This run uses the IHP SG13G2 PDK with a modified .lib file. The gates' delay, capacitance and power values were changed, so the results differ from those of the original IHP SG13G2. The other PDK files (.lef, .gds, wire RC) are unchanged.

## config.mk

```make
export PLATFORM = ihp-sg13g2
export DESIGN_NAME = multdiv_ctrl_flat
export DESIGN_NICKNAME = d
export VERILOG_FILES = /design/src/rtl/multdiv_pkg.sv /design/src/rtl/multdiv_ctrl_if.sv /design/src/rtl/multdiv_iter_counter.sv /design/src/rtl/multdiv_ctrl.sv /design/src/flat_wrapper.sv
export SDC_FILE = /design/constraint.sdc
export NUM_CORES = 1
export LEC_CHECK = 0
export ABC_AREA = 1
export BUFFER_PORTS_ARGS = -buffer_cell sg13g2_buf_2
export CAP_MARGIN = 0
export CORE_AREA = 18 18 81 84
export CTS_CLUSTER_DIAMETER = 50
export DETAILED_ROUTE_END_ITERATION = 10
export DIE_AREA = 0 0 99 102
export LIB_FILES = /design/modified/sg13g2_stdcell_typ_1p20V_25C.lib
export PLACE_DENSITY = 0.67
export SLEW_MARGIN = 20
export SYNTH_ARGS = -nofsm -noshare
export SYNTH_HDL_FRONTEND = slang
export SYNTH_SLANG_ARGS = --single-unit
```

## constraint.sdc

```tcl
create_clock -name clk -period 1.9 [get_ports clk]
set_input_delay 0.095 -clock clk [delete_from_list [all_inputs] [get_ports clk]]
set_output_delay 0.095 -clock clk [all_outputs]
set_load 0.01 [all_outputs]
```

## src/rtl/multdiv_pkg.sv

```systemverilog
// rtl/multdiv_pkg.sv - shared states, op_sel codes and default widths for the multiply/divide sequencer
package multdiv_pkg;

    localparam int MD_DATA_W = 32;
    localparam int MD_ITER   = MD_DATA_W;
    localparam int MD_CNT_W  = 6;

    typedef enum logic [2:0] {
        ST_IDLE = 3'd0,
        ST_LOAD = 3'd1,
        ST_RUN  = 3'd2,
        ST_FIX  = 3'd3,
        ST_DONE = 3'd4
    } md_state_e;

    localparam logic [1:0] OP_NONE = 2'b00;
    localparam logic [1:0] OP_ADD  = 2'b01;
    localparam logic [1:0] OP_SUB  = 2'b10;

    // Radix-2 Booth recoding of {multiplier LSB, extra bit}.
    function automatic logic [1:0] booth_op(input logic [1:0] bits);
        case (bits)
            2'b01:   return OP_ADD;
            2'b10:   return OP_SUB;
            default: return OP_NONE;
        endcase
    endfunction

endpackage

```

## src/rtl/multdiv_ctrl_if.sv

```systemverilog
// rtl/multdiv_ctrl_if.sv - datapath/pipeline bundle of the sequencer; perf_cycles exists only with MULTDIV_CYCLE_CNT_EN
interface multdiv_ctrl_if #(
    parameter int CNT_W = 6
);

    logic             ctrl_mult;
    logic             ctrl_div;
    logic [1:0]       booth_bits;
    logic             rem_sign;
    logic             divisor_zero;
    logic             mult_overflow;

    logic             reg_ie;
    logic             reg_load;
    logic [1:0]       op_sel;
    logic             shift_en;
    logic             is_div;
    logic             busy;
    logic [CNT_W-1:0] iter_count;
    logic             result_ready;
    logic             exception;
`ifdef MULTDIV_CYCLE_CNT_EN
    logic [31:0]      perf_cycles;
`endif

    modport master (
        output ctrl_mult, ctrl_div, booth_bits, rem_sign, divisor_zero, mult_overflow,
`ifdef MULTDIV_CYCLE_CNT_EN
        input  perf_cycles,
`endif
        input  reg_ie, reg_load, op_sel, shift_en, is_div, busy, iter_count,
               result_ready, exception
    );

    modport slave (
        input  ctrl_mult, ctrl_div, booth_bits, rem_sign, divisor_zero, mult_overflow,
`ifdef MULTDIV_CYCLE_CNT_EN
        output perf_cycles,
`endif
        output reg_ie, reg_load, op_sel, shift_en, is_div, busy, iter_count,
               result_ready, exception
    );

endinterface

```

## src/rtl/multdiv_iter_counter.sv

```systemverilog
// rtl/multdiv_iter_counter.sv - iteration counter: clear, enable, saturate at ITER, last-step flag
module multdiv_iter_counter #(
    parameter int ITER  = 32,
    parameter int CNT_W = 6
) (
    input  logic             clk,
    input  logic             clr_n,
    input  logic             i_clear,
    input  logic             i_en,
    output logic [CNT_W-1:0] o_count,
    output logic             o_last
);

    localparam logic [CNT_W-1:0] CNT_MAX  = CNT_W'(ITER);
    localparam logic [CNT_W-1:0] CNT_LAST = CNT_W'(ITER - 1);

    logic [CNT_W-1:0] r_count;

    always_ff @(posedge clk) begin
        if (!clr_n || i_clear) begin
            r_count <= '0;
        end else if (i_en && (r_count != CNT_MAX)) begin
            r_count <= r_count + CNT_W'(1);
        end
    end

    assign o_count = r_count;
    // High during the step that will complete the ITER-th iteration.
    assign o_last  = (r_count == CNT_LAST);

endmodule

```

## src/rtl/multdiv_ctrl.sv

```systemverilog
// rtl/multdiv_ctrl.sv - Booth multiply / non-restoring divide sequencer; MULTDIV_CYCLE_CNT_EN adds perf_cycles
module multdiv_ctrl
    import multdiv_pkg::*;
#(
    parameter int DATA_W = MD_DATA_W,
    parameter int ITER   = DATA_W,
    parameter int CNT_W  = MD_CNT_W
) (
    input  logic          clk,
    input  logic          clr_n,
    multdiv_ctrl_if.slave bus
);

    localparam logic [2:0] S_IDLE = ST_IDLE;
    localparam logic [2:0] S_LOAD = ST_LOAD;
    localparam logic [2:0] S_RUN  = ST_RUN;
    localparam logic [2:0] S_FIX  = ST_FIX;
    localparam logic [2:0] S_DONE = ST_DONE;

    if (ITER < 1 || ITER > DATA_W || (2 ** CNT_W) <= ITER) begin : g_cfg_check
        $error("multdiv_ctrl: ITER must be 1..DATA_W and below 2**CNT_W");
    end

    logic [2:0]       r_state;
    logic             r_is_div;
    logic             r_exc;

    logic             w_in_load;
    logic             w_in_run;
    logic             w_in_fix;
    logic             w_in_done;
    logic             w_busy;
    logic             w_last;
    logic [CNT_W-1:0] w_count;
    logic [1:0]       w_op_sel;

    assign w_in_load = (r_state == S_LOAD);
    assign w_in_run  = (r_state == S_RUN);
    assign w_in_fix  = (r_state == S_FIX);
    assign w_in_done = (r_state == S_DONE);
    assign w_busy    = w_in_load | w_in_run | w_in_fix;

    multdiv_iter_counter #(
        .ITER  (ITER),
        .CNT_W (CNT_W)
    ) u_iter_counter (
        .clk     (clk),
        .clr_n   (clr_n),
        .i_clear (w_in_load),
        .i_en    (w_in_run),
        .o_count (w_count),
        .o_last  (w_last)
    );

    always_ff @(posedge clk) begin
        if (!clr_n) begin
            r_state  <= S_IDLE;
            r_is_div <= 1'b0;
            r_exc    <= 1'b0;
        end else begin
            case (r_state)
                S_IDLE: begin
                    // Multiply has priority when both starts arrive together.
                    if (bus.ctrl_mult) begin
                        r_state  <= S_LOAD;
                        r_is_div <= 1'b0;
                        r_exc    <= 1'b0;
                    end else if (bus.ctrl_div) begin
                        r_state  <= S_LOAD;
                        r_is_div <= 1'b1;
                        r_exc    <= 1'b0;
                    end
                end
                S_LOAD: begin
                    if (r_is_div && bus.divisor_zero) begin
                        r_exc   <= 1'b1;
                        r_state <= S_DONE;
                    end else begin
                        r_state <= S_RUN;
                    end
                end
                S_RUN: begin
                    if (w_last) begin
                        if (r_is_div) begin
                            r_state <= S_FIX;
                        end else begin
                            r_exc   <= bus.mult_overflow;
                            r_state <= S_DONE;
                        end
                    end
                end
                S_FIX:   r_state <= S_DONE;
                S_DONE:  r_state <= S_IDLE;
                default: r_state <= S_IDLE;
            endcase
        end
    end

    // Divide restores a negative final remainder by adding the divisor back once.
    always_comb begin
        w_op_sel = OP_NONE;
        if (w_in_run) begin
            if (r_is_div) begin
                w_op_sel = bus.rem_sign ? OP_ADD : OP_SUB;
            end else begin
                w_op_sel = booth_op(bus.booth_bits);
            end
        end else if (w_in_fix && bus.rem_sign) begin
            w_op_sel = OP_ADD;
        end
    end

    assign bus.reg_ie       = w_busy;
    assign bus.reg_load     = w_in_load;
    assign bus.op_sel       = w_op_sel;
    assign bus.shift_en     = w_in_run;
    assign bus.is_div       = r_is_div & (r_state != S_IDLE);
    assign bus.busy         = w_busy;
    assign bus.iter_count   = w_count;
    assign bus.result_ready = w_in_done;
    assign bus.exception    = w_in_done & r_exc;

`ifdef MULTDIV_CYCLE_CNT_EN
    logic [31:0] r_perf_cycles;

    always_ff @(posedge clk) begin
        if (!clr_n) begin
            r_perf_cycles <= '0;
        end else if (w_busy) begin
            r_perf_cycles <= r_perf_cycles + 32'd1;
        end
    end

    assign bus.perf_cycles = r_perf_cycles;
`endif

endmodule

```

## src/flat_wrapper.sv

```systemverilog
// flat-port wrapper written by rule: the top's interface ports become plain ports
module multdiv_ctrl_flat import multdiv_pkg::*;
#(
    parameter int DATA_W = MD_DATA_W,
    parameter int ITER   = DATA_W,
    parameter int CNT_W  = MD_CNT_W
)
  (clk, clr_n, bus_ctrl_mult, bus_ctrl_div, bus_booth_bits, bus_rem_sign, bus_divisor_zero, bus_mult_overflow, bus_reg_ie, bus_reg_load, bus_op_sel, bus_shift_en, bus_is_div, bus_busy, bus_iter_count, bus_result_ready, bus_exception);
  multdiv_ctrl_if #(.CNT_W(CNT_W)) bus_i ();
  input  logic clk;
  input  logic clr_n;
  input wire logic [$bits(bus_i.ctrl_mult)-1:0] bus_ctrl_mult;
  input wire logic [$bits(bus_i.ctrl_div)-1:0] bus_ctrl_div;
  input wire logic [$bits(bus_i.booth_bits)-1:0] bus_booth_bits;
  input wire logic [$bits(bus_i.rem_sign)-1:0] bus_rem_sign;
  input wire logic [$bits(bus_i.divisor_zero)-1:0] bus_divisor_zero;
  input wire logic [$bits(bus_i.mult_overflow)-1:0] bus_mult_overflow;
  output wire logic [$bits(bus_i.reg_ie)-1:0] bus_reg_ie;
  output wire logic [$bits(bus_i.reg_load)-1:0] bus_reg_load;
  output wire logic [$bits(bus_i.op_sel)-1:0] bus_op_sel;
  output wire logic [$bits(bus_i.shift_en)-1:0] bus_shift_en;
  output wire logic [$bits(bus_i.is_div)-1:0] bus_is_div;
  output wire logic [$bits(bus_i.busy)-1:0] bus_busy;
  output wire logic [$bits(bus_i.iter_count)-1:0] bus_iter_count;
  output wire logic [$bits(bus_i.result_ready)-1:0] bus_result_ready;
  output wire logic [$bits(bus_i.exception)-1:0] bus_exception;
  assign bus_i.ctrl_mult = bus_ctrl_mult;
  assign bus_i.ctrl_div = bus_ctrl_div;
  assign bus_i.booth_bits = bus_booth_bits;
  assign bus_i.rem_sign = bus_rem_sign;
  assign bus_i.divisor_zero = bus_divisor_zero;
  assign bus_i.mult_overflow = bus_mult_overflow;
  assign bus_reg_ie = bus_i.reg_ie;
  assign bus_reg_load = bus_i.reg_load;
  assign bus_op_sel = bus_i.op_sel;
  assign bus_shift_en = bus_i.shift_en;
  assign bus_is_div = bus_i.is_div;
  assign bus_busy = bus_i.busy;
  assign bus_iter_count = bus_i.iter_count;
  assign bus_result_ready = bus_i.result_ready;
  assign bus_exception = bus_i.exception;
  multdiv_ctrl #(.DATA_W(DATA_W), .ITER(ITER), .CNT_W(CNT_W)) u_core (.clk(clk), .clr_n(clr_n), .bus(bus_i));
endmodule
```

## ihp-sg13g2_excerpts/config.mk

```make
# Some lines of ihp-sg13g2/config.mk
# A value set with ?= is a default, which the design's own settings replace.
export DONT_USE_CELLS += \
sg13g2_lgcp_1 \
sg13g2_sighold \
sg13g2_slgcp_1 \
sg13g2_dfrbp_2
export CORE_MARGIN ?= 17.5
export PLACE_DENSITY ?= 0.65
export MIN_ROUTING_LAYER    ?= Metal2
export MAX_ROUTING_LAYER    ?= Metal5
```

## ihp-sg13g2_excerpts/tech.lef

```lef
# Some lines of ihp-sg13g2/lef/sg13g2_tech.lef
LAYER Metal1
  TYPE ROUTING ;
  DIRECTION HORIZONTAL ;
  PITCH 0.42 ;
  WIDTH 0.16 ;
END Metal1
LAYER Metal2
  TYPE ROUTING ;
  DIRECTION VERTICAL ;
  PITCH 0.48 ;
  WIDTH 0.20 ;
END Metal2
LAYER Metal3
  TYPE ROUTING ;
  DIRECTION HORIZONTAL ;
  PITCH 0.42 ;
  WIDTH 0.20 ;
END Metal3
LAYER Metal4
  TYPE ROUTING ;
  DIRECTION VERTICAL ;
  PITCH 0.48 ;
  WIDTH 0.20 ;
END Metal4
LAYER Metal5
  TYPE ROUTING ;
  DIRECTION HORIZONTAL ;
  PITCH 0.42 ;
  WIDTH 0.20 ;
END Metal5
# Some lines of ihp-sg13g2/lef/sg13g2_stdcell.lef
SITE CoreSite
  CLASS CORE ;
  SIZE 0.48 BY 3.78 ;
END CoreSite
```

## ihp-sg13g2_excerpts/setRC.tcl

```tcl
# Some lines of ihp-sg13g2/setRC.tcl
# Resistance in kohm and capacitance in pF, per um of wire. Final timing uses extracted values instead.
set_layer_rc -layer Metal2 -resistance 2.53519E-03 -capacitance 1.69121E-04
set_layer_rc -layer Metal3 -resistance 1.54329E-03 -capacitance 1.82832E-04
set_layer_rc -layer Metal4 -resistance 6.31424E-04 -capacitance 1.66454E-04
set_layer_rc -layer Metal5 -resistance 6.84051E-04 -capacitance 8.57431E-05
set_wire_rc -signal -resistance 2.07259E-03 -capacitance 1.73072E-04
set_wire_rc -clock -resistance 2.48603E-03 -capacitance 1.44812E-04
```

## ihp-sg13g2_excerpts/modified/cells.lib

```liberty
/* modified .lib: these are not the original PDK's values */
/* An excerpt, not the whole library; the values are the modified ones that the flow read. Cells:
   for some kinds of gate, the type with the most total area after synthesis (run 1). It also covers
   part of the worst setup path after synthesis (run 1). Some of that path's arcs have their delay
   table, with only the index points near the path's slews and loads. The other tables are samples,
   cut to their first index points. Other cells, attributes and tables are omitted. */
/* /design/modified/sg13g2_stdcell_typ_1p20V_25C.lib (modified) */
library (sg13g2_stdcell_typ_1p20V_25C) {
  delay_model : table_lookup;
  capacitive_load_unit (1,pf);
  leakage_power_unit : "1pW";
  time_unit : "1ns";
  voltage_unit : "1V";
  nom_voltage : 1.2;
  power_lut_template (POWER_7x7ds1) {
    variable_1 : input_transition_time;
    variable_2 : total_output_net_capacitance;
  }
  lu_table_template (TIMING_DELAY_7x7ds1) {
    variable_1 : input_net_transition;
    variable_2 : total_output_net_capacitance;
  }
  power_lut_template (passive_POWER_7x1ds1) {
    variable_1 : input_transition_time;
  }
  cell (sg13g2_a21oi_1) {
    area : 9.072;
    cell_leakage_power : 147.675;
    pin (Y) {
      direction : "output";
      function : "!((A1*A2)+B1)";
      timing () {
        related_pin : "A1";
        timing_sense : negative_unate;
        timing_type : combinational;
        cell_rise (TIMING_DELAY_7x7ds1) {
          index_1 ("0.0186, 0.0966, 0.174");
          index_2 ("0.001, 0.0234");
          values ( \
            "0.0802164, 0.305582", \
            "0.124228, 0.361087", \
            "0.14832, 0.407753" \
          );
        }
      }
    }
    pin (A1) {
      direction : "input";
      capacitance : 0.00382768;
    }
    pin (A2) {
      direction : "input";
      capacitance : 0.00387285;
    }
    pin (B1) {
      direction : "input";
      capacitance : 0.00365543;
    }
  }
  cell (sg13g2_buf_1) {
    area : 7.2576;
    cell_leakage_power : 129.071;
    pin (X) {
      direction : "output";
      function : "A";
      timing () {
        related_pin : "A";
        timing_sense : positive_unate;
        timing_type : combinational;
        cell_rise (TIMING_DELAY_7x7ds1) {
          index_1 ("0.0186, 0.0966, 0.174");
          index_2 ("0.001, 0.0234");
          values ( \
            "0.054174, 0.125693", \
            "0.090442, 0.162659", \
            "0.113129, 0.186149" \
          );
        }
      }
    }
    pin (A) {
      direction : "input";
      capacitance : 0.00287451;
    }
  }
  cell (sg13g2_dfrbpq_1) {
    area : 48.9888;
    cell_leakage_power : 673.881;
    pin (Q) {
      direction : "output";
      function : "IQ";
      timing () {
        related_pin : "CLK";
        timing_sense : non_unate;
        timing_type : rising_edge;
        cell_rise (TIMING_DELAY_7x7ds1) {
          index_1 ("0.0186, 0.0966");
          index_2 ("0.001, 0.0234, 0.039");
          values ( \
            "0.246973, 0.350058, 0.418498", \
            "0.306335, 0.410329, 0.478952" \
          );
        }
      }
    }
    pin (CLK) {
      direction : "input";
      capacitance : 0.0025758;
      internal_power () {
        rise_power (passive_POWER_7x1ds1) {
          index_1 ("0.0186, 0.0966, 0.174");
          values ( \
            "0.00740136, 0.00714254, 0.00716022" \
          );
        }
      }
    }
    pin (D) {
      direction : "input";
      capacitance : 0.00132025;
    }
    pin (RESET_B) {
      direction : "input";
      capacitance : 0.00473059;
    }
    ff (IQ,IQN) {
      clear : "RESET_B'";
      clocked_on : "CLK";
      next_state : "D";
    }
  }
  cell (sg13g2_inv_1) {
    area : 5.4432;
    cell_leakage_power : 84.4243;
    pin (Y) {
      direction : "output";
      function : "!(A)";
      timing () {
        related_pin : "A";
        timing_sense : negative_unate;
        timing_type : combinational;
        cell_fall (TIMING_DELAY_7x7ds1) {
          index_1 ("0.0186, 0.0966");
          index_2 ("0.001, 0.0234, 0.039");
          values ( \
            "0.0242582, 0.0880208, 0.130062", \
            "0.0484147, 0.143777, 0.189688" \
          );
        }
      }
    }
    pin (A) {
      direction : "input";
      capacitance : 0.00364166;
    }
  }
  cell (sg13g2_nand2_1) {
    area : 7.2576;
    cell_leakage_power : 132.43;
    pin (Y) {
      direction : "output";
      function : "!(A*B)";
      internal_power () {
        related_pin : "B";
        rise_power (POWER_7x7ds1) {
          index_1 ("0.0186, 0.0966");
          index_2 ("0.001, 0.0234, 0.039");
          values ( \
            "0.00105498, 0.00113478, 0.00112143", \
            "0.000972477, 0.00106115, 0.00106396" \
          );
        }
      }
    }
    pin (A) {
      direction : "input";
      capacitance : 0.00389601;
    }
    pin (B) {
      direction : "input";
      capacitance : 0.00402046;
    }
  }
  cell (sg13g2_nand2_2) {
    area : 10.8864;
    pin (Y) {
      direction : "output";
      function : "!(A*B)";
      timing () {
        related_pin : "B";
        timing_sense : negative_unate;
        timing_type : combinational;
        cell_fall (TIMING_DELAY_7x7ds1) {
          index_1 ("0.174, 0.3294, 0.6408");
          index_2 ("0.001, 0.0468, 0.078");
          values ( \
            "0.0664827, 0.189601, 0.255639", \
            "0.0821914, 0.238291, 0.312256", \
            "0.1026, 0.314411, 0.405223" \
          );
        }
      }
    }
    pin (A) {
      direction : "input";
      capacitance : 0.00754869;
    }
    pin (B) {
      direction : "input";
      capacitance : 0.00771273;
    }
  }
  cell (sg13g2_nor2_1) {
    area : 7.2576;
    cell_leakage_power : 97.0205;
    pin (Y) {
      direction : "output";
      function : "!(A+B)";
      internal_power () {
        related_pin : "B";
        rise_power (POWER_7x7ds1) {
          index_1 ("0.0186, 0.0966");
          index_2 ("0.001, 0.0234, 0.039");
          values ( \
            "0.00161027, 0.00191146, 0.00191327", \
            "0.00155014, 0.00172886, 0.00175447" \
          );
        }
      }
    }
    pin (A) {
      direction : "input";
      capacitance : 0.00340556;
    }
    pin (B) {
      direction : "input";
      capacitance : 0.00326935;
    }
  }
  cell (sg13g2_nor2b_2) {
    area : 12.7008;
    pin (Y) {
      direction : "output";
      function : "!(A+!B_N)";
      timing () {
        related_pin : "A";
        timing_sense : negative_unate;
        timing_type : combinational;
        cell_rise (TIMING_DELAY_7x7ds1) {
          index_1 ("0.0186, 0.0966, 0.174");
          index_2 ("0.001, 0.0468");
          values ( \
            "0.0282641, 0.153565", \
            "0.0472009, 0.186064", \
            "0.0567669, 0.216956" \
          );
        }
      }
    }
    pin (A) {
      direction : "input";
      capacitance : 0.00635225;
    }
    pin (B_N) {
      direction : "input";
      capacitance : 0.00300213;
    }
  }
  cell (sg13g2_o21ai_1) {
    area : 9.072;
    cell_leakage_power : 191.226;
    pin (Y) {
      direction : "output";
      function : "!((A1+A2)*B1)";
      timing () {
        related_pin : "A1";
        timing_sense : negative_unate;
        timing_type : combinational;
        cell_rise (TIMING_DELAY_7x7ds1) {
          index_1 ("0.0186, 0.0966");
          index_2 ("0.001, 0.0234, 0.039");
          values ( \
            "0.0975886, 0.326495, 0.483237", \
            "0.139209, 0.373807, 0.530961" \
          );
        }
      }
    }
    pin (A1) {
      direction : "input";
      capacitance : 0.00333783;
    }
    pin (A2) {
      direction : "input";
      capacitance : 0.00330719;
    }
    pin (B1) {
      direction : "input";
      capacitance : 0.00317753;
    }
  }
  cell (sg13g2_tiehi) {
    area : 7.2576;
    cell_leakage_power : 80.1312;
    pin (L_HI) {
      direction : "output";
      function : "1";
    }
  }
}
```

The following results are with the modified .lib, not the original.
# [Yosys cells after proc, flatten, opt, wreduce, memory -nomap -nowiden]
# Cells that the tools add are included.
[totals] reg_bits=11 latchBits=0 ram_bits=0 mem_bits_ro=0 input_bits=9 output_inout_bits=15 elab_cells=52 n_memories=0
[classes] add_sub_neg=1 multipliers=0 div_mod_pow=0 n_lt_le_gt_ge=0 eq_ne=12 n_shift=0 mux=19 bitwise_logic=4 n_reduce_logical=12
[ops] op="two-way mux 3 bit" count=5
[ops] op="one-hot mux 3 bit (4 select lines)" count=1
[ops] op="two-way mux 1 bit" count=8
[ops] op="adder 6 x 1 -> 6 bit, second input constant" count=1
[ops] op="equality test 3 x 2 -> 1 bit, second input constant" count=2
[ops] op="equality test 6 x 5 -> 1 bit, second input constant" count=1
[ops] op="two-way mux 2 bit" count=3
[ops] op="!= test 6 bit, second input constant" count=1
[ops] op="nonzero test 3 bit" count=2
[ops] op="AND reduction 5 bit" count=1
[ops] op="!= test 2 x 1 -> 1 bit, second input constant" count=2
[ops] op="one-hot mux 2 bit (2 select lines)" count=1
[ops] op="AND reduction 2 bit" count=2
[ops] op="equality test 3 x 1 -> 1 bit, second input constant" count=1
[ops] op="equality test 3 bit, second input constant" count=1
[ops] op="logical AND 1 bit" count=3
[ops] op="logical NOT 3 bit" count=1
[ops] op="!= test 3 bit, second input constant" count=1
[ops] op="one-hot mux 1 bit (3 select lines)" count=1
[ops] op="bitwise AND 1 bit" count=2
[ops] op="equality test 2 x 1 -> 1 bit, second input constant" count=1
[ops] op="equality test 2 bit, second input constant" count=1
[ops] op="!= test 2 bit, second input constant" count=1
[ops] op="OR 1 bit" count=2
[ops] op="other kinds (3)" count=3

# [Logic depth before layout (Yosys ltp)]
# Gate-level depths: netlist (run 1).
[logic_depth] word_depth=4 depth_mapped=9

# [Modules after synthesis]
# From an unflattened synthesis (run 1), not the netlist that was laid out.
[hier_totals] cells_unflattened=105 hier_area_um2=1286.4
[modules_own_cells] mod="multdiv_ctrl" instances=1 cells_per_inst=65 area_per_inst_um2=716.7 seq_area_each_um2=244.9
[modules_own_cells] mod="multdiv_iter_counter" instances=1 cells_per_inst=40 area_per_inst_um2=569.7 seq_area_each_um2=293.9

# [Worst setup path before layout (run 1)]
# Ideal clock, no wire load.
[synth_timing] path_type="register to register" start="register u_core.r_state[1]" end="register u_core.u_iter_counter.r_count[4], in the netlist u_core.u_iter_counter.o_count[4]" setup_time_ns=0.189 t_arrival_ns=0.987 slack_ns=0.724 path_stages_with_launch=9 path_buffers=0 synth_period_minus_slack_ns=1.176 cell_sequence="dfrbpq_1 -> nand2_2 -> nor2_2 -> nand3_1 -> nor2b_2 -> inv_1 -> nor2b_2 -> nor2_1 -> nor2_1"
[synth_between] elab_chain_cells=2
[synth_rtl] item="from (decl)" line="multdiv_ctrl.sv:24" text="logic [2:0] r_state;"
[synth_rtl] item="from (signal assigned)" line="multdiv_ctrl.sv:57" text="r_state <= S_IDLE;"
[synth_rtl] item="from (signal assigned)" line="multdiv_ctrl.sv:65" text="r_state <= S_LOAD;"
[synth_rtl] item="from (signal assigned)" line="multdiv_ctrl.sv:69" text="r_state <= S_LOAD;"
[synth_rtl] item="equality test 3 x 2 -> 1 bit" line="multdiv_ctrl.sv:38" text="assign w_in_run = (r_state == S_RUN);"
[synth_rtl] item="net bus_shift_en" line="flat_wrapper.sv:21" text="output wire logic [$bits(bus_i.shift_en)-1:0] bus_shift_en;"
[synth_rtl] item="logical AND 1 bit" line="multdiv_iter_counter.sv:22" text="end else if (i_en && (r_count != CNT_MAX)) begin"
[synth_rtl] item="to (signal assigned)" line="multdiv_iter_counter.sv:23" text="r_count <= r_count + CNT_W'(1);"
[synth_rtl] item="to (decl)" line="multdiv_iter_counter.sv:17" text="logic [CNT_W-1:0] r_count;"
# The timed path passes the listed nets, and every way through them passes these cells.
# A chain may end at the register's enable or synchronous reset.

# [Final worst setup path (run 1)]
[layout_timing] start="register u_core.r_state[1]" end="register u_core.u_iter_counter.r_count[4], in the netlist u_core.u_iter_counter.o_count[4]"
[layout_between] elab_chain_cells=2
[layout_rtl] item="equality test 3 x 2 -> 1 bit / equality test 3 x 1 -> 1 bit (equally long branches)" line="multdiv_ctrl.sv:38, multdiv_ctrl.sv:37"
[layout_rtl] item="logical AND 1 bit / logical OR 1 bit (equally long branches)" line="multdiv_iter_counter.sv:22, multdiv_iter_counter.sv:20"
# Several ways; a longest one is shown, not always the timed one.

# [Use of the excerpt's cells after synthesis (run 1)]
[synth_cells_by_type] lib_cell="dfrbpq_1" count=11 area_um2=538.9
[synth_cells_by_type] lib_cell="nor2_1" count=25 area_um2=181.4
[synth_cells_by_type] lib_cell="nand2_1" count=18 area_um2=130.6
[synth_cells_by_type] lib_cell="inv_1" count=12 area_um2=65.3
[synth_cells_by_type] lib_cell="a21oi_1" count=3 area_um2=27.2
[synth_cells_by_type] lib_cell="nor2b_2" count=2 area_um2=25.4
[synth_cells_by_type] lib_cell="nand2_2" count=1 area_um2=10.9
[synth_cells_by_type] lib_cell="o21ai_1" count=1 area_um2=9.1
[synth_cells_by_type] lib_cell="buf_1" count=1 area_um2=7.3
[synth_cells_by_type] lib_cell="tiehi" count=1 area_um2=7.3
[synth_cells_by_type] lib_cell="other types (9)" count=32 area_um2=297.6
[synth_cells_by_type] lib_cell="all cells" count=107 area_um2=1300.9

# [Cell delays on the worst setup path before layout (run 1)]
# Ideal clock, no wire load.
[synth_path_start] path_type="register to register" launch_clk_at_ns=0.0000
[synth_path_arcs] lib_cell="dfrbpq_1" arc="CLK -> Q" edge_in_out="rise -> rise" in_slew_ns=0.0000 fanout=7 load_pF=0.0297 arc_delay_ns=0.3632
[synth_path_arcs] lib_cell="nand2_2" arc="B -> Y" edge_in_out="rise -> fall" in_slew_ns=0.2026 fanout=3 load_pF=0.0131 arc_delay_ns=0.1036
[synth_path_arcs] lib_cell="nor2_2" arc="B -> Y" edge_in_out="fall -> rise" in_slew_ns=0.0668 fanout=4 load_pF=0.0255 arc_delay_ns=0.1163
[synth_path_arcs] lib_cell="nand3_1" arc="A -> Y" edge_in_out="rise -> fall" in_slew_ns=0.1206 fanout=3 load_pF=0.0117 arc_delay_ns=0.1387
[synth_path_arcs] lib_cell="nor2b_2" arc="A -> Y" edge_in_out="fall -> rise" in_slew_ns=0.1285 fanout=3 load_pF=0.0104 arc_delay_ns=0.0816
[synth_path_arcs] lib_cell="inv_1" arc="A -> Y" edge_in_out="rise -> fall" in_slew_ns=0.0719 fanout=1 load_pF=0.0062 arc_delay_ns=0.0605
[synth_path_arcs] lib_cell="nor2b_2" arc="A -> Y" edge_in_out="fall -> rise" in_slew_ns=0.0430 fanout=2 load_pF=0.0067 arc_delay_ns=0.0503
[synth_path_arcs] lib_cell="nor2_1" arc="B -> Y" edge_in_out="rise -> fall" in_slew_ns=0.0458 fanout=1 load_pF=0.0032 arc_delay_ns=0.0324
[synth_path_arcs] lib_cell="nor2_1" arc="B -> Y" edge_in_out="fall -> rise" in_slew_ns=0.0412 fanout=1 load_pF=0.0013 arc_delay_ns=0.0404
[synth_path_end] t_arrival_ns=0.9871 required_ns=1.7112 slack_ns=0.7241

The following results are with the modified .lib, not the original.
==> metrics.md, run 1 <==
| Metric | Value |
|---|---|
| Outcome | `completed` |
| Worst Skew | `0.01276 ns` |
| Max clock buf depth | `2` |
| Pwr Density | `467.6 nW/µm²` |
| GR Overflow Total | `0` |
| First-pass GRT wire length | `4586 µm` |
| Initial antenna violation count | `0` |
| Setup CP Type | `register to register` |
| TritonCTS clock tree | `done` |
| Overall power | `0.0007526 W` |
| Post-synth top cells | `nor2_1 (25), nand2_1 (18), inv_1 (12)` |
| Max-cap violations | `0` |
| Wl on Metal2 | `1593 µm` |
| Vias in the first global route | `714` |
| Crit end category | `register` |
| Clock-pin slew on the worst setup and hold paths | `0.06 ns` |
| Post-Syn Area | `1301 µm²` |
| Routed vias/inst | `4.909` |
| Initial Utilization | `32.44%` |
| ANT nets after route | `0` |
| Largest family of logic cells by synthesized area | `simple AND/OR/NAND/NOR gates` |
| Total CTS buffers | `3` |
| Routability cong. | `0.4635` |
| Port Buffers | `23` |
| Simple-Gate Fraction of Synth Area | `48.26%` |
| Post-synth top area cell | `dfrbpq_1` |
| Setup Viol. Count Final | `0` |
| Max_slew headroom | `88.02%` |
| Worst hold path startpoint | `clr_n` |
| FMAX | `730.5 MHz` |
| Layout area overhead | `23.71%` |
| XOR/XNOR share of the synthesized area | `0%` |
| Max-fanout violation count | `0` |
| CTS Hold Bufs | `0` |
| # IOs | `24` |
| Root buffer cell | `buf_2` |
| Distinct cells, synth | `19` |
| Layout cell share with drive strength beyond 1 | `22.38%` |
| Least-Margin Pin Slew | `0.3003 ns` |
| Fill cell count | `286` |
| Worst setup startpoint | `u_core.r_state[1]` |
| Max Transition Viols Final | `0` |
| Hold Vio Cnt, Final | `0` |
| HP Class | `primary input to register` |
| Setup Buffers After CTS | `0` |
| Top layer in use | `Metal4` |
| CTS sink cnt | `11` |
| Startpoint Class | `register` |
| Nets | `153` |
| Routed wl Metal4 | `77 µm` |
| Crit-path max FO | `7` |
| Clock Latency Late Sink | `0.19 ns` |
| Post-synth top area share | `41.42%` |
| Sequential-to-total area share from yosys stat | `41.42%` |
| Die W | `99 µm` |
| DRC viols | `0` |
| Cell Rows | `17` |
| # Taps | `0` |
| PostCTS Resize Cnt | `0` |
| Post-synthesis mux area share | `0%` |
| Full die area | `10100 µm²` |
| Ys Warns | `1` |
| CP Data Required Time | `1.89 ns` |
| Maximum vdd drop | `0.002276 V` |
| Leakage | `205.8 nW` |
| Register bit count reported by yosys | `11` |
| 1st-iter DRT viols | `47` |
| N_diodes | `0` |
| Largest net degree at the start of global routing | `8` |
| Mean post-synth cell area | `12.16 µm²` |
| H-Tree Level Count | `1` |
| RSZ-0062 raised after global routing | `no` |
| Drt wl/cell | `19.84 µm` |
| Die height | `102 µm` |
| 1st-pass router iterations | `4` |
| Most numerous cell in the Yosys netlist | `nor2_1` |
| Vias | `702` |
| WP data arrival | `1.36 ns` |
| Core Footprint | `4010 µm²` |
| Synth Flop Type | `dfrbpq_1` |
| Top cells by area, synth | `dfrbpq_1 (41%), nor2_1 (14%), nand2_1 (10%)` |
| Post-layout min period | `1.369 ns` |
| Global Route Usage Sum | `4.203%` |
| DPL Wire Length | `2456 µm` |
| DRT Wirelength | `2837 µm` |
| Period utilization | `72.04%` |
| Metal3 WL | `1166 µm` |
| Cell count after synthesis | `107` |
| Worst r2r src | `u_core.r_state[1]` |
| Compound-Gate Fraction of Synth Area | `2.789%` |
| TNS Setup | `0 ns` |
[worst max-delay path: stages, from the launching register on]
cell and delay (ns):
dfrbpq_1 0.44, nand2_2 0.12, nor2_2 0.12, nand3_1 0.19, nor2b_2 0.10, inv_1 0.07
nor2b_2 0.06, nor2_1 0.04, nor2_1 0.05
[state kept, by name, indices dropped and copies added (netlist names)]
| name | flops |
|---|---|
| u_core.u_iter_counter.o_count | 6 |
| u_core.r_state | 3 |
| u_core.r_exc | 1 |
| u_core.r_is_div | 1 |
[worst paths after layout]
kind	endpoint	slack [ns]	depth (start not counted)
setup / recovery	u_core.u_iter_counter.o_count[4]	0.53	8
hold / removal	u_core.r_exc	0.10	3
setup reg to reg	u_core.u_iter_counter.o_count[4]	0.53	8
hold reg to reg	u_core.u_iter_counter.o_count[5]	0.50	2
[metal layers]
metal / vias to the layer above / track usage (%)
Metal2: 286 / 11.47
Metal4: 0 / 0
Metal1: 403 / -
Metal5: - / 0
Metal3: 13 / 5.909
[through the flow]
stage | instances | setup slack (ns) | hold slack (ns) | utilization, % | cell area [µm²]
3_3_place_gp | 139 | 0.6155 | 0.2952 | 39.28 | 1575
6_report | 143 | 0.5312 | 0.1001 | 40.14 | 1609
2_1_floorplan | 117 | 0.7241 | 0.1985 | - | 1374
4_1_cts | 143 | 0.5247 | 0.08861 | 40.14 | 1609
3_5_place_dp | 139 | 0.5651 | 0.2960 | 39.28 | 1575
5_1_grt | 143 | 0.3668 | 0.08289 | 40.14 | 1609
[layout make-up]
class	instances	area, µm²	share of cell area [%]
tie	11	79.83	4.961
multi-input combinational	80	664.1	41.26
timing repair buffer	23	208.7	12.97
sequential	11	538.9	33.48
clock buffer	4	34.47	2.142
inverter	14	83.46	5.186
[kinds of logic after synthesis]
family | Yosys count
simple gates | 76
buf+inv | 15
flops | 11
compound gates | 4
other cells | 1
[where the power goes]
part	total, W	internal (W)	switching [W]
registers	0.000313	0.000260	0.0000535
logic	0.000363	0.000108	0.000255
clock network	0.0000760	0.0000266	0.0000493
total	0.000753	0.000395	0.000358
[placed cells by master, fill, tap and decap left out, drive strengths merged, types with 2 or more instances in the layout]
cell type | netlist | layout
a21oi | 3 | 3
buf | 1 | 27
dfrbpq | 11 | 11
inv | 14 | 14
nand2 | 19 | 19
nand2b | 2 | 2
nand3 | 6 | 6
nor2 | 26 | 26
nor2b | 10 | 10
nor3 | 11 | 11
tiehi | 1 | 11
No activity file was read; power rests on OpenSTA's default activity.
==> run 2, diff against run 1 <==
- PLACE_DENSITY: 0.67 -> 0.69
- clock period: 1.9 -> 1.2 ns (I/O delays scaled with it)
The following results are with the modified .lib, not the original.
==> metrics.md, run 2 (synthesis gave the netlist of run 1 again) <==
| Metric | Value |
|---|---|
| Hold Vio Cnt, Final | `0 (unchanged)` |
| Global-route Metal3 utilization | `6.169% (was 5.909%)` |
| Max Transition Viols Final | `0 (unchanged)` |
| Global Route Usage Sum | `4.287% (was 4.203%)` |
| N_diodes | `0 (unchanged)` |
| Overall power | `0.001346 W (was 0.0007526 W)` |
| Largest net degree at the start of global routing | `7 (was 8)` |
| H-Tree Level Count | `1 (unchanged)` |
| Max-fanout violation count | `0 (unchanged)` |
| Crit end category | `output pin (was register)` |
| Final Non-Filler Cells | `168 (was 143)` |
| DRC viols | `0 (unchanged)` |
| # IOs | `24 (unchanged)` |
| Leakage | `188.8 nW (was 205.8 nW)` |
| Drt wl/cell | `17.24 µm (was 19.84 µm)` |
| Commonest non-fill, non-tap cells in the layout | `buf_2 (29), buf_1 (23), nor2_1 (19) (was buf_2 (26), nor2_1 (25), nand2_1 (18))` |
| Layout area overhead | `43.79% (was 23.71%)` |
| Top Usage Layer GRT | `Metal2 (unchanged)` |
| Failing checks | `setup timing` |
| Smallest hold slack | `0.05242 ns (was 0.1001 ns)` |
| Max_slew headroom | `91.19% (was 88.02%)` |
| CP Data Required Time | `1.14 ns (was 1.89 ns)` |
| Initial Utilization | `32.44% (unchanged)` |
| Setup Viol. Count Final | `3 (was 0)` |
| CTS Hold Bufs | `0 (unchanged)` |
| 1st-pass router iterations | `4 (unchanged)` |
| First-pass GRT wire length | `4723 µm (was 4586 µm)` |
| Setup CP Type | `register to output pin (was register to register)` |
| Placed cells | `154 (was 139)` |
| Full die area | `10100 µm² (unchanged)` |
| Commonest non-fill, non-tap cell in the layout | `buf_2 (unchanged)` |
| DPL Wire Length | `2350 µm (was 2456 µm)` |
| TritonCTS clock tree | `done (unchanged)` |
| Die W | `99 µm (unchanged)` |
| Total CTS buffers | `3 (unchanged)` |
| WP data arrival | `1.17 ns (was 1.36 ns)` |
| Period utilization | `102.5%` |
| Pwr Density | `719.6 nW/µm² (was 467.6 nW/µm²)` |
| FMAX | `812.9 MHz` |
| CTS sink cnt | `11 (unchanged)` |
| Routability cong. | `0.4755 (was 0.4635)` |
| ANT nets after route | `0 (unchanged)` |
| Cell Rows | `17 (unchanged)` |
| DP Worst Slack | `-0.01174 ns (was 0.5651 ns)` |
| # Taps | `0 (unchanged)` |
| Least-Margin Pin Slew | `0.2208 ns (was 0.3003 ns)` |
| Port Buffers | `23 (unchanged)` |
| Max clock buf depth | `2 (unchanged)` |
| Routed vias/inst | `4.708 (was 4.909)` |
| 1st-iter DRT viols | `86 (was 47)` |
| Outcome | `finished with violations (was completed)` |
| Initial antenna violation count | `0 (unchanged)` |
| Final Util | `46.65% (was 40.14%)` |
| Critical path cell sequence | `inv_4, nand2_2, nor2_2, buf_2, nand3b_1, o21ai_1, buf_2 (was nand2_2, nor2_2, nand3_1, nor2b_2, inv_1, nor2b_2, nor2_1, nor2_1)` |
| Startpoint Class | `register (unchanged)` |
| Slowest cell delay on critical path | `0.36 ns (was 0.44 ns)` |
| GR Util Metal4 | `0% (unchanged)` |
| GR Overflow Total | `0 (unchanged)` |
| CP most frequent cell | `buf_2` |
| Clock-pin slew on the worst setup and hold paths | `0.08 ns (was 0.06 ns)` |
| Metal2 Track Usage GR | `11.52% (was 11.47%)` |
| Die height | `102 µm (unchanged)` |
| Max reg flops | `6 (unchanged)` |
| Post-layout min period | `1.230 ns` |
| DRT Wirelength | `2897 µm (was 2837 µm)` |
| Vias in the first global route | `798 (was 714)` |
| Clock Latency Late Sink | `0.20 ns (was 0.19 ns)` |
| Nets | `178 (was 153)` |
| Root buffer cell | `buf_2 (unchanged)` |
| RSZ-0062 raised after global routing | `yes (was no)` |
| Maximum vdd drop | `0.003663 V (was 0.002276 V)` |
| CP max stage cell | `dfrbpq_2 (was dfrbpq_1)` |
| HP Class | `primary input to register (unchanged)` |
| Crit-path max FO | `3 (was 7)` |
| Core Footprint | `4010 µm² (unchanged)` |
| Layout cell share with drive strength beyond 1 | `35.12% (was 22.38%)` |
| Vias | `791 (was 702)` |
| Worst Skew | `0.01091 ns (was 0.01276 ns)` |
| Final setup margin | `-0.03014 ns (was 0.5312 ns)` |
| Max-cap violations | `0 (unchanged)` |
[run 2: changes by cell type in the layout (fill, tap and decap cells not counted), moves of 3 or more]
cell      before  now
a21oi_1        3    0
a21oi_2        0    3
buf_1          1   23
buf_2         26   29
dfrbpq_1      11    2
dfrbpq_2       0    9
inv_1         12    9
inv_2          1    4
nor2_1        25   19
nor2_2         1    7
[run 2: area by class of cell]
type,instances,area [µm²]
Fill cell,269,2139
Multi-Input combinational cell,80,716.7
Sequential cell,11,555.2
Timing Repair Buffer,48,395.5
Inverter,14,88.91
Tie cell,11,79.83
Clock buffer,4,34.47
[run 2: power breakdown]
group          switching [W]  internal (W)  total (W)
sequential         0.0000637      0.000421   0.000485
combinational       0.000489      0.000248   0.000737
clock              0.0000823     0.0000421   0.000125
[run 2: through the flow]
step / TNS, ns / instance area (µm²)
final: -0.06199 / 1871
after global routing: -0.6542 / 1871
after CTS: -0.01299 / 1782
after detailed placement: -0.01174 / 1684
after global placement: 0 / 1684
after floorplan: 0 / 1374
[run 2: final timing paths]
kind                                    start                          endpoint  slack (ns)  depth (start not counted)
max                         u_core.r_state[2]                     bus_op_sel[0]       -0.03                          7
min                                     clr_n                      u_core.r_exc        0.05                          3
max reg2reg                 u_core.r_state[2]                      u_core.r_exc       -0.02                          9
min reg2reg  u_core.u_iter_counter.o_count[5]  u_core.u_iter_counter.o_count[5]        0.47                          2
[run 2: repair_timing]
action                                  4_1_cts  5_1_grt
endpoints found under the setup margin        6       13
setup buffers                                 5        6
endpoints found under the hold margin         0        0
gates resized for setup                      11       16
pin swaps                                     2        5
cloned                                        0        0
[run 2: metal layers]
| metal | share of wire [%] | up-vias | wire length (µm) |
|---|---|---|---|
| Metal5 | 0.10 | - | 3 |
| Metal4 | 0.86 | 2 | 25 |
| Metal3 | 43 | 12 | 1234 |
| Metal2 | 56 | 327 | 1634 |
| Metal1 | - | 450 | - |
[run 2: critical path, delay by kind of cell (launching register included)]
kind / cells / cell delay [ns]
flops: 1 / 0.36
buf+inv: 3 / 0.30
simple gates: 3 / 0.24
compound gates: 1 / 0.08
==> run 3, diff against run 2 <==
==> constraint.sdc (replaced) <==
create_clock -name clk -period 1.2 [get_ports clk]
set_input_delay 0.24 -clock clk [delete_from_list [all_inputs] [get_ports clk]]
set_output_delay 0.24 -clock clk [all_outputs]
set_load 0.01 [all_outputs]
The following results are with the modified .lib, not the original.
==> metrics.md, run 3 (synthesis gave the netlist of run 1 again) <==
| Metric | Value |
|---|---|
| Clock-pin slew on the worst setup and hold paths | `0.07 ns (was 0.08 ns)` |
| Full die area | `10100 µm² (unchanged)` |
| Cell Rows | `17 (unchanged)` |
| Slowest cell delay on critical path | `0.39 ns (was 0.36 ns)` |
| CP most frequent cell | `buf_2 (unchanged)` |
| # IOs | `24 (unchanged)` |
| Worst r2r src | `u_core.r_state[2] (unchanged)` |
| Max_slew headroom | `93.80% (was 91.19%)` |
| Period utilization | `108.3% (was 102.5%)` |
| Vias | `823 (was 791)` |
| Worst setup startpoint | `u_core.r_state[0] (was u_core.r_state[2])` |
| CTS sink cnt | `11 (unchanged)` |
| CP Data Required Time | `0.96 ns (was 1.14 ns)` |
| GR Overflow Total | `0 (unchanged)` |
| Hold Vio Cnt, Final | `0 (unchanged)` |
| Routed vias/inst | `4.730 (was 4.708)` |
| Global-route Metal3 utilization | `6.280% (was 6.169%)` |
| 1st-iter DRT viols | `53 (was 86)` |
| Global Route Usage Sum | `4.339% (was 4.287%)` |
| Max clock buf depth | `2 (unchanged)` |
| CP max stage cell | `dfrbpq_2 (unchanged)` |
| Failing checks | `setup timing (unchanged)` |
| # Taps | `0 (unchanged)` |
| Maximum vdd drop | `0.005980 V (was 0.003663 V)` |
| R2r worst-path depth | `9 (unchanged)` |
| Post-layout min period | `1.300 ns (was 1.230 ns)` |
| Crit end category | `output pin (unchanged)` |
| Layout cell share with drive strength beyond 1 | `46.55% (was 35.12%)` |
| Core Footprint | `4010 µm² (unchanged)` |
| FMAX | `769.1 MHz (was 812.9 MHz)` |
| Least-Margin Pin Slew | `0.1554 ns (was 0.2208 ns)` |
| HP Class | `primary input to register (unchanged)` |
| Top Usage Layer GRT | `Metal2 (unchanged)` |
| Commonest non-fill, non-tap cells in the layout | `buf_2 (34), buf_1 (20), nor2_1 (16) (was buf_2 (29), buf_1 (23), nor2_1 (19))` |
| Max-cap violations | `0 (unchanged)` |
| 1st-pass router iterations | `4 (unchanged)` |
| TritonCTS clock tree | `done (unchanged)` |
| DPL Wire Length | `2335 µm (was 2350 µm)` |
| Largest net degree at the start of global routing | `8 (was 7)` |
| Max-fanout violation count | `0 (unchanged)` |
| CTS Hold Bufs | `0 (unchanged)` |
| Initial antenna violation count | `0 (unchanged)` |
| Clock Latency Late Sink | `0.19 ns (was 0.20 ns)` |
| ANT nets after route | `0 (unchanged)` |
| Setup CP Type | `register to output pin (unchanged)` |
| Overall power | `0.001536 W (was 0.001346 W)` |
| Max Transition Viols Final | `0 (unchanged)` |
| DRC viols | `0 (unchanged)` |
| WP data arrival | `1.06 ns (was 1.17 ns)` |
| RSZ-0062 raised after global routing | `yes (unchanged)` |
| Max reg flops | `6 (unchanged)` |
| Worst R2R Setup Slack | `-0.09 ns (was -0.02 ns)` |
| Final setup margin | `-0.1001 ns (was -0.03014 ns)` |
| Hold Path Stages | `3 (unchanged)` |
| Crit-path max FO | `6 (was 3)` |
| H-Tree Level Count | `1 (unchanged)` |
| Die W | `99 µm (unchanged)` |
| DRT Wirelength | `3167 µm (was 2897 µm)` |
| First-pass GRT wire length | `4932 µm (was 4723 µm)` |
| Setup Viol. Count Final | `10 (was 3)` |
| Commonest non-fill, non-tap cell in the layout | `buf_2 (unchanged)` |
| Vias in the first global route | `830 (was 798)` |
| Final Non-Filler Cells | `174 (was 168)` |
| Outcome | `finished with violations (unchanged)` |
| Root buffer cell | `buf_2 (unchanged)` |
| GR Util Metal4 | `0% (unchanged)` |
| N_diodes | `0 (unchanged)` |
| Metal2 Track Usage GR | `11.61% (was 11.52%)` |
| Initial Utilization | `32.44% (unchanged)` |
| Leakage | `170.9 nW (was 188.8 nW)` |
| Setup crit end | `bus_op_sel[0] (unchanged)` |
| Pwr Density | `740.0 nW/µm² (was 719.6 nW/µm²)` |
| Routability cong. | `0.4762 (was 0.4755)` |
| Startpoint Class | `register (unchanged)` |
| Layout area overhead | `59.55% (was 43.79%)` |
| Placed cells | `153 (was 154)` |
| Die height | `102 µm (unchanged)` |
| DP Worst Slack | `-0.07380 ns (was -0.01174 ns)` |
| Total CTS buffers | `3 (unchanged)` |
| Port Buffers | `23 (unchanged)` |
| FF-to-FF End | `u_core.u_iter_counter.o_count[3] (was u_core.r_exc)` |
| Drt wl/cell | `18.20 µm (was 17.24 µm)` |
| Critical path cell sequence | `buf_2, nand2_2, o21ai_1, buf_2 (was inv_4, nand2_2, nor2_2, buf_2, nand3b_1, o21ai_1, buf_2)` |
| Final Util | `51.76% (was 46.65%)` |
| Smallest hold slack | `0.2312 ns (was 0.05242 ns)` |
| Nets | `184 (was 178)` |
| Worst Skew | `0.002692 ns (was 0.01091 ns)` |
## run 3: cell count changes in the layout (fill, tap and decap cells not counted), moves of 4 or more
cell / before / now
nor3_1: 10 / 3
nor3_2: 1 / 8
buf_2: 29 / 34
buf_8: 0 / 4
## run 3: how the worst min path moves through the flow
stage          start            to  slack (ns)
2_1_floorplan  clr_n  u_core.r_exc        0.34
3_3_place_gp   clr_n  u_core.r_exc        0.45
3_5_place_dp   clr_n  u_core.r_exc        0.44
4_1_cts        clr_n  u_core.r_exc        0.22
5_1_grt        clr_n  u_core.r_exc        0.22
6_report       clr_n  u_core.r_exc        0.23
## run 3: power breakdown
part           total [W]  internal, W  switching [W]
clock network   0.000120    0.0000420      0.0000779
registers       0.000484     0.000419      0.0000650
logic           0.000931     0.000348       0.000583
## run 3: cell type report
class | instances | area, µm²
Fill cell | 267 | 1934
Multi-Input combinational cell | 80 | 783.8
Tie cell | 11 | 79.83
Inverter | 14 | 108.9
Clock buffer | 4 | 34.47
Timing Repair Buffer | 54 | 513.5
Sequential cell | 11 | 555.2
## run 3: through the flow
stage	area, µm²	setup TNS [ns]
2_1_floorplan	1374	0
3_3_place_gp	1677	-0.1176
3_5_place_dp	1677	-0.2105
4_1_cts	1842	-0.6759
5_1_grt	2076	-2.089
6_report	2076	-0.6343
## run 3: metal layers
layer	routed length (µm)	vias to the layer above
Metal5	0	-
Metal4	8	0
Metal3	1247	6
Metal2	1911	354
Metal1	-	463
## run 3: what timing repair did
item,4_1_cts,5_1_grt
gates resized for setup,20,33
setup buffers,9,13
pin swaps,5,5
cloned,0,0
endpoints found under the setup margin,18,19
## run 3: critical path, delay by kind of cell (launching register included)
family	cells	cell delay [ns]
flip-flops	1	0.39
buffers and inverters	2	0.26
AND/OR/NAND/NOR	1	0.08
AO/OA/AOI/OAI	1	0.15
